--- config.mk ---
export PLATFORM = asap7
export DESIGN_NAME = moore_nonov_seq_det_flat
export DESIGN_NICKNAME = d
export VERILOG_FILES = /design/src/rtl/moore_nonov_seq_det_if.sv /design/src/rtl/moore_nonov_seq_det.sv /design/src/flat_wrapper.sv
export SDC_FILE = /design/constraint.sdc
export NUM_CORES = 1
export LEC_CHECK = 0
export ABC_AREA = 1
export BUFFER_PORTS_ARGS = -buffer_cell BUFx4_ASAP7_75t_R
export CAP_MARGIN = 20
export CORE_AREA = 1 1 5.1 5.3
export CORNER = BC
export DETAILED_ROUTE_END_ITERATION = 10
export DIE_AREA = 0 0 6.1 6.3
export HOLD_SLACK_MARGIN = 2.0
export SETUP_SLACK_MARGIN = 2.0
export SLEW_MARGIN = 5
export SYNTH_ARGS = -nofsm -noshare
export SYNTH_HDL_FRONTEND = slang
export SYNTH_SLANG_ARGS = --single-unit
--- constraint.sdc ---
# times in ps, capacitances in fF
create_clock -name clk -period 135 [get_ports clk]
set_clock_uncertainty 20 [all_clocks]
set_input_delay 40.5 -clock clk [delete_from_list [all_inputs] [get_ports clk]]
set_output_delay 40.5 -clock clk [all_outputs]
set_load 1 [all_outputs]
--- src/rtl/moore_nonov_seq_det_if.sv ---
// Serial bit stream into the "1010" detector and the one-cycle detect flag out.
// The source holds the master modport; the detector holds the slave modport.
interface moore_nonov_seq_det_if;
  logic in;
  logic out;

  modport master (output in, input out);
  modport slave  (input in, output out);
endinterface

--- src/rtl/moore_nonov_seq_det.sv ---
// Non-overlapping Moore detector for the serial pattern "1010".
// The output comes from the registered state only; the input never reaches it directly.
module moore_nonov_seq_det (
  input  logic                   clk,
  input  logic                   reset,
  moore_nonov_seq_det_if.slave   sif
);

  // Each state is named for the partial match it holds.
  typedef enum logic [2:0] {
    S0 = 3'd0,  // nothing matched
    S1 = 3'd1,  // "1"
    S2 = 3'd2,  // "10"
    S3 = 3'd3,  // "101"
    S4 = 3'd4   // "1010" matched
  } state_t;

  state_t state, state_nxt;

  always_ff @(posedge clk) begin
    if (reset) state <= S0;
    else       state <= state_nxt;
  end

  always_comb begin
    state_nxt = S0;
    sif.out   = 1'b0;
    case (state)
      S0: state_nxt = sif.in ? S1 : S0;
      S1: state_nxt = sif.in ? S1 : S2;
      S2: state_nxt = sif.in ? S3 : S0;
      // A 1 after "101" breaks the match, but that 1 starts a new prefix.
      S3: state_nxt = sif.in ? S1 : S4;
      // Matched bits are never reused: restart from scratch.
      S4: begin
        sif.out   = 1'b1;
        state_nxt = sif.in ? S1 : S0;
      end
      default: begin
        state_nxt = S0;
        sif.out   = 1'b0;
      end
    endcase
  end

endmodule

--- src/flat_wrapper.sv ---
// flat-port wrapper written by rule: the top's interface ports become plain ports
module moore_nonov_seq_det_flat 
  (clk, reset, sif_in, sif_out);
  moore_nonov_seq_det_if sif_i ();
  input  logic clk;
  input  logic reset;
  input wire logic [$bits(sif_i.in)-1:0] sif_in;
  output wire logic [$bits(sif_i.out)-1:0] sif_out;
  assign sif_i.in = sif_in;
  assign sif_out = sif_i.out;
  moore_nonov_seq_det u_core (.clk(clk), .reset(reset), .sif(sif_i));
endmodule
==> results of run 1 <==
worst max-delay path, cell delays in order (launching register included):
cell	delay [ps]
DFFHQNx1	38
NAND2x1	16
NOR2x1	10
BUFx4f	14
synthesized netlist by cell type, drive strengths merged:
master | count | share of area [%]
AND2 | 1 | 4.0
AO21 | 1 | 4.7
AOI21 | 1 | 5.4
DFFHQN | 3 | 40
INV | 3 | 6.0
NAND2 | 2 | 8.1
NAND3 | 1 | 7.4
NOR2 | 6 | 24
placed cells by master (no fill, tap or decap), drive strengths merged:
cell type,synthesis,layout
NOR2,6,6
BUF,0,10
INV,3,3
AND2,1,1
AO21,1,1
DFFHQN,3,3
NAND3,1,1
AOI21,1,1
NAND2,2,2
final timing paths:
check,cells past startpoint,end,from
hold reg to reg,4,u_core.state[1]$_SDFF_PP0_,u_core.state[2]$_SDFF_PP0_
setup / recovery,3,sif_out,u_core.state[1]$_SDFF_PP0_
setup reg to reg,5,u_core.state[1]$_SDFF_PP0_,u_core.state[1]$_SDFF_PP0_
hold / removal,3,u_core.state[0]$_SDFF_PP0_,sif_in
cell type report:
type | instances | area (sq um)
Fill cell | 89 | 12.5
Multi-Input combinational cell | 12 | 1.17
Inverter | 3 | 0.131
Tap cell | 30 | 0.875
Timing Repair Buffer | 6 | 0.583
Sequential cell | 3 | 0.875
Clock buffer | 4 | 0.292
per-stage QoR:
stage                     hold slack (ps)  total power, W  TNS, ps
final                                16.3        0.000107    -28.8
after global routing                 15.2        0.000112    -33.1
after CTS                            16.0        0.000108    -29.7
after detailed placement             41.3       0.0000517    -5.55
after global placement               40.7       0.0000517    -5.43
after floorplan                      22.4       0.0000461        0
report_power, final:
part / internal [W] / switching, W
Sequential: 0.0000355 / 0.00000104
Clock: 0.0000386 / 0.0000177
Combinational: 0.00000744 / 0.00000694
logic make-up (layout without fill, tap and decap cells):
logic type | Yosys count | count (layout) | synth area share, %
AND/OR/NAND/NOR | 10 | 10 | 43.6
AO/OA/AOI/OAI | 2 | 2 | 10.1
buffers and inverters | 3 | 13 | 6.04
flip-flops | 3 | 3 | 40.3
what timing repair did:
action                     in CTS  in global routing
resized for setup               1                  0
setup endpoints to repair       1                  1
hold buffers                    0                  0
pin swaps                       1                  1
gates cloned                    0                  0
per-layer routing:
layer	global-route usage [%]	vias to the layer above
M1	-	73
M2	2.15	69
M3	1.87	6
M4	1.26	6
M5	2.61	0
M6	0	0
M7	0	-
==> run summary, run 1 <==
Status: finished with violations
Failing checks: setup timing
Synthesis-to-layout area growth: 80.6%
Post-synth design cell area: 2.17 sq um
WL M4: 2 microns
Max Freq: 6.10 GHz
Post-route minimum period: 164 ps
Layout Nets: 32
CTS Root Cell: BUFx2
Site Rows: 15
Cell Area, Placed: 3.62 sq um
CTS max path bufs: 2
Pre-CTS setup slack: -5.55 ps
Final Util: 23.9%
Cell Pwr Density: 27300 nW/um^2
Total global-route track usage: 1.52%
First-pass GRT wire length: 58 microns
Final ANT Viol Nets: 0
GRT Residual Overflow: 0
CTS clk-pin slew, worst paths: 7 ps
Clock latency on the worst-skew pair: 25 ps
Final Wtd Congestion: 0.477
Antenna Cells: 0
Worst Max-Slew Pin Slew: 24.1 ps
Placed cell count: 54
Routed WL per cell: 0.552 microns
Largest register FFs: 3
M3 wire length: 13 microns
DRT Pass-1 Iters: 2
DR top layer: M5
Final hold violation count: 0
Hold Crit Class: input port to flip-flop
CTS tree: done
Top reg by flops: u_core.state
WS Path Type: flip-flop to output pin
Setup WS post-layout: -28.8 ps
Vias per cell: 2.66
Cells after Synth: 18
Syn_area_per_cell: 0.121 sq um
Slew Viols, Final: 0
Vias in the first global route: 176
Port bufs: 3
Peak supply drop: 1.95 mV
CP Data Required Time: 75 ps
Yosys Warn Count: 1
Leak: 2.12 nW
Post-synthesis net count: 21
Synth Register Bits: 3
Largest net degree at the start of global routing: 4
Post-layout instance area: 3.92 sq um
Initial DRC count: 3
Layout Cells excl Fill: 58
CTS HTree Levels: 1
Die width: 6.10 microns
RSZ-0062 raised after global routing: yes
Die height: 6.30 microns
Final Setup Violations: 1
M2 WL: 11 microns
Die area: 38.4 sq um
Drt total wl: 32 microns
CP Capture Type: output pin
Max Cap Viol: 0
Worst-path fanout max: 2
Clock sink count: 3
TritonCTS Buffers: 3
Critical path startpoint category: flip-flop
Core Box Area: 16.4 sq um
Initial Utilization: 13.2%
Period utilisation layout: 121%
Crit path DAT: 103 ps
Sequential fraction of the synthesis area: 40.3%
Share of post-route cells with drive strength above 1: 42.9%
Via Count: 154
R2R Setup Slk: 12 ps
DR DRC count: 0
Slew headroom: 92.5%
Biggest regs: u_core.state (3)
Hpwl dp: 27.8 microns
I/O pin count: 4
Post-synthesis cell type count: 8
Post-CTS Setup Repair Bufs: 0
Power figures use the tool's default switching activity.
==> run 2: changes to the inputs <==
CELL_PAD_IN_SITES_DETAIL_PLACEMENT = 0   (was unset)
CELL_PAD_IN_SITES_GLOBAL_PLACEMENT = 1   (was unset)
CTS_CLUSTER_DIAMETER = 50   (was unset)
PLACE_DENSITY_LB_ADDON = 0.1   (was unset)
==> run 2 against run 1 <==
The flow still finishes with violations (setup timing). Global-route usage up 0.15 points. Sequential share of layout area unchanged. Combinational power about the same. Via count up 9.7%. Largest cell class unchanged. Register-to-register slack worse by 2 ps.
==> run summary, run 2 (synthesis results as in run 1) <==
Die width: 6.10 microns
Placed cell count: 54
Drt total wl: 36 microns
Top reg by flops: u_core.state
WHS Endpoint: u_core.state[0]$_SDFF_PP0_
Final hold violation count: 0
Clock latency on the worst-skew pair: 25 ps
Routed WL per cell: 0.621 microns
CTS HTree Levels: 1
TritonCTS Buffers: 3
Layout Nets: 32
Share of post-route cells with drive strength above 1: 42.9%
Post-route minimum period: 164 ps
Worst Max-Slew Pin Slew: 24.1 ps
CTS max path bufs: 2
CTS tree: done
Slew headroom: 92.5%
Via Count: 169
Largest register FFs: 3
WL M4: 3 microns
Crit-path cells: NAND2x1 -> NOR2x1 -> BUFx4f
Register area: 0.875 sq um
R2R Setup Slk: 10 ps
Slowest stage cell, crit path: DFFHQNx1
Biggest regs: u_core.state (3)
DR DRC count: 0
Hold Path Depth: 3
Most common cell after layout, fill and taps aside: NOR2x1
Initial DRC count: 0
Vias per cell: 2.91
WS Path Type: flip-flop to output pin
Core Box Area: 16.4 sq um
Cell Area, Placed: 3.62 sq um
M3 wire length: 14 microns
FF-to-FF End: u_core.state[1]$_SDFF_PP0_
Antenna Cells: 0
CP Data Required Time: 75 ps
M2 WL: 15 microns
RSZ-0062 raised after global routing: yes
Worst r2r src: u_core.state[1]$_SDFF_PP0_
Final Wtd Congestion: 0.457
Final Setup Violations: 1
Failing checks: setup timing
Hold Slack: 17.0 ps
First-pass GRT wire length: 67 microns
Slew Viols, Final: 0
Period utilisation layout: 122%
Hpwl dp: 30.3 microns
Cell Pwr Density: 27400 nW/um^2
Vias in the first global route: 186
Hold Path Origin: sif_in
Die area: 38.4 sq um
CP Capture Type: output pin
I/O pin count: 4
Leak: 2.11 nW
Multi-input logic area: 1.17 sq um
Commonest non-fill, non-tap cells in the layout: 6 x NOR2x1, 4 x BUFx2, 3 x INVx1, 3 x BUFx3, 3 x DFFHQNx1
DRT Pass-1 Iters: 1
CTS Root Cell: BUFx2
Max Cap Viol: 0
Setup tns final: -29.2 ps
Crit path DAT: 104 ps
Post-layout instance area: 3.92 sq um
Largest net degree at the start of global routing: 4
Total global-route track usage: 1.67%
Initial Utilization: 13.2%
Setup WS post-layout: -29.2 ps
Worst-path fanout max: 2
Final ANT Viol Nets: 0
Max Freq: 6.09 GHz
Reg2reg path depth: 5
CTS clk-pin slew, worst paths: 7 ps
CP peak stage delay: 38 ps
Status: finished with violations
Layout Cells excl Fill: 58
GRT Residual Overflow: 0
Hold Crit Class: input port to flip-flop
Die height: 6.30 microns
# fillers: 100
Clock sink count: 3
Site Rows: 15
Critical path startpoint category: flip-flop
Port bufs: 3
Peak supply drop: 3.24 mV
Synthesis-to-layout area growth: 80.6%
[run 2: area by class of cell]
type	instances	area share (%)
Clock buffer	4	7.43
Inverter	3	3.35
Multi-Input combinational cell	12	29.7
Sequential cell	3	22.3
Tap cell	30	22.3
Timing Repair Buffer	6	14.9
[run 2: how the worst max path moves through the flow]
stage	depth (start not counted)	to	slack, ps	start
after global placement	3	sif_out	-7	u_core.state[1]$_SDFF_PP0_
after global routing	3	sif_out	-33	u_core.state[0]$_SDFF_PP0_
after CTS	3	sif_out	-30	u_core.state[0]$_SDFF_PP0_
after detailed placement	3	sif_out	-6	u_core.state[1]$_SDFF_PP0_
final	3	sif_out	-29	u_core.state[0]$_SDFF_PP0_
after floorplan	2	sif_out	9	u_core.state[1]$_SDFF_PP0_
[run 2: metal layers]
layer  GRT usage [%]  up-vias  part of all wire (%)
M1                 -       73                     -
M2              3.06       81                    42
M3              2.03       10                    39
M4              2.06        5                   8.3
M5              1.52        0                   5.6
M6                 0        0                     0
M7                 0        -                     0
[run 2: per-stage QoR]
stage                     power (W)  utilization (%)  setup WS (ps)
final                      0.000107             23.9          -29.2
after global placement    0.0000518             22.0          -6.51
after CTS                  0.000108             23.9          -30.1
after floorplan           0.0000461                -           9.16
after global routing       0.000112             23.9          -33.3
after detailed placement  0.0000518             22.0          -6.33
[run 2: repair_timing]
| action | in CTS | in global routing |
|---|---|---|
| resized for setup | 1 | 0 |
| setup buffers | 0 | 0 |
| setup endpoints to repair | 1 | 1 |
| hold buffers | 0 | 0 |
| pin swaps | 1 | 0 |
[run 2: worst max-delay path, delay by kind of cell (launching register included)]
family,cells,cell delay (ps)
simple gates,2,26
flops,1,38
buf+inv,1,14
[run 2: report_power, final]
| part | internal, W | switching, W | total, W |
|---|---|---|---|
| Clock | 0.0000386 | 0.0000176 | 0.0000562 |
| Sequential | 0.0000355 | 0.00000103 | 0.0000365 |
| Combinational | 0.00000744 | 0.00000714 | 0.0000146 |
==> run 3: changes to the inputs <==
==> constraint.sdc (replaced) <==
# times in ps, capacitances in fF
create_clock -name clk -period 135 [get_ports clk]
set_clock_uncertainty 20 [all_clocks]
set_input_delay 6.75 -clock clk [delete_from_list [all_inputs] [get_ports clk]]
set_output_delay 6.75 -clock clk [all_outputs]
set_load 1 [all_outputs]
==> run 3 against run 2 <==
The run now ends clean. Critical path depth did not move. Worst hold slack worse by 12 ps. Worst setup slack improved by 33 ps. Routed wire length is 5.6% higher. Power rose by 1.9%. Sequential power about the same.
==> run summary, run 3 (synthesis results as in run 1) <==
CTS tree: done
DR DRC count: 0
Slowest stage cell, crit path: DFFHQNx1
Hpwl dp: 27.5 microns
Worst path top cell family by delay: flip-flops
Hold Crit Class: input port to flip-flop
Final ANT Viol Nets: 0
Switching pwr: 0.0000261 W
Drt total wl: 38 microns
Site Rows: 15
Commonest non-fill, non-tap cells in the layout: 9 x BUFx2, 6 x NOR2x1, 3 x INVx1, 3 x DFFHQNx1
Multi-input logic area: 1.17 sq um
Layout Nets: 36
CTS max path bufs: 2
Max Freq: 7.63 GHz
Leak: 2.24 nW
Period utilisation layout: 97.1%
Share of post-route cells with drive strength above 1: 50.0%
Register area: 0.875 sq um
Clock latency on the worst-skew pair: 25 ps
I/O pin count: 4
Status: finished, final reports clean
Routed WL per cell: 0.613 microns
WS Path Type: flip-flop to output pin
Reg power frac: 33.5%
Die area: 38.4 sq um
Final hold violation count: 0
Initial Utilization: 13.2%
Synthesis-to-layout area growth: 93.3%
CP Capture Type: output pin
Post-route minimum period: 131 ps
Crit-path cells: NAND2x1 -> NOR2x1 -> BUFx4f
Hold Slack: 5.27 ps
Via Count: 182
Switching Share: 23.9%
Die height: 6.30 microns
Max Cap Viol: 0
Worst Max-Slew Pin Slew: 23.9 ps
GRT Residual Overflow: 0
Worst-path fanout max: 3
Layout Cells excl Fill: 62
Slew Viols, Final: 0
TritonCTS Buffers: 3
Peak supply drop: 2.79 mV
Final Wtd Congestion: 0.457
GR Util M3: 2.12%
Slew headroom: 92.5%
Largest net degree at the start of global routing: 4
CTS HTree Levels: 1
Vias per cell: 2.94
Antenna Cells: 0
GRT busiest layer: M2
Final Setup Violations: 0
Grt M2 use: 2.55%
DRT Pass-1 Iters: 1
Clock share of power: 51.2%
Top reg by flops: u_core.state
Die width: 6.10 microns
CTS Root Cell: BUFx2
Most common cell after layout, fill and taps aside: BUFx2
Critical path startpoint category: flip-flop
Comb power frac: 15.2%
CTS clk-pin slew, worst paths: 7 ps
Setup tns final: 0 ps
RSZ-0062 raised after global routing: yes
Clock sink count: 3
Crit path DAT: 104 ps
Internal: 0.0000832 W
CP peak stage delay: 41 ps
Worst path buffer plus inverter count: 1
CP Data Required Time: 108 ps
Biggest regs: u_core.state (3)
Cell Pwr Density: 26000 nW/um^2
# fillers: 99
Initial DRC count: 0
Port bufs: 3
Placed cell count: 52
Largest register FFs: 3
First-pass GRT wire length: 64 microns
GRT M4 Usage: 1.49%
Core Box Area: 16.4 sq um
Total global-route track usage: 1.62%
Vias in the first global route: 195
-- run 3: changes by cell type in the layout (fill, tap and decap cells not counted), sizes merged --
cell / change
BUF: +4
-- run 3: what timing repair did --
action	4_1_cts	5_1_grt
gates resized for setup	1	0
setup buffers	1	0
hold buffers	5	0
hold endpoints to repair	3	0
endpoints found under the setup margin	1	1
-- run 3: area by class of cell --
cell class	instances	share of cell area [%]
inverters	3	3.13
multi-input cells	12	27.8
repair buffers	10	20.5
well taps	30	20.8
clock buffers	4	6.94
flip-flops and latches	3	20.8
-- run 3: metrics by stage --
stage | setup slack [ps] | area [sq um] | total power, W | utilization (%)
finish | 3.92 | 4.20 | 0.000109 | 25.6
global route | 0.770 | 4.20 | 0.000112 | 25.6
CTS | 2.97 | 4.20 | 0.000110 | 25.6
detailed placement | 14.0 | 3.44 | 0.0000496 | 21.0
global placement | 12.4 | 3.44 | 0.0000498 | 21.0
floorplan | 14.4 | 2.17 | 0.0000461 | -
-- run 3: worst paths after layout --
| path | endpoint | slack [ps] | depth (start not counted) | from |
|---|---|---|---|---|
| setup / recovery | sif_out | 4 | 3 | u_core.state[0]$_SDFF_PP0_ |
| hold / removal | u_core.state[2]$_SDFF_PP0_ | 5 | 5 | sif_in |
| hold reg to reg | u_core.state[1]$_SDFF_PP0_ | 36 | 4 | u_core.state[2]$_SDFF_PP0_ |
| setup reg to reg | u_core.state[0]$_SDFF_PP0_ | 7 | 4 | u_core.state[0]$_SDFF_PP0_ |
-- run 3: worst reg2reg max path: stages, from the launching register on --
cell and delay, ps:
DFFHQNx1 42, NAND2x1 12, AO21x2 24, NOR2x1 9, BUFx2 13
-- run 3: routing by layer --
metal	vias up	share of wire [%]	routed length, microns
M3	10	39	15
M2	86	39	15
M4	5	7.9	3
M1	81	-	-
M5	0	7.9	3
M6	0	0	0
M7	-	0	0
-- run 3: power by group through the flow --
stage	registers, W	clock network [W]	logic [W]
floorplan	0.0000375	0	0.00000860
global placement	0.0000376	0	0.0000122
detailed placement	0.0000375	0	0.0000121
CTS	0.0000366	0.0000568	0.0000167
global route	0.0000367	0.0000580	0.0000174
finish	0.0000366	0.0000560	0.0000167
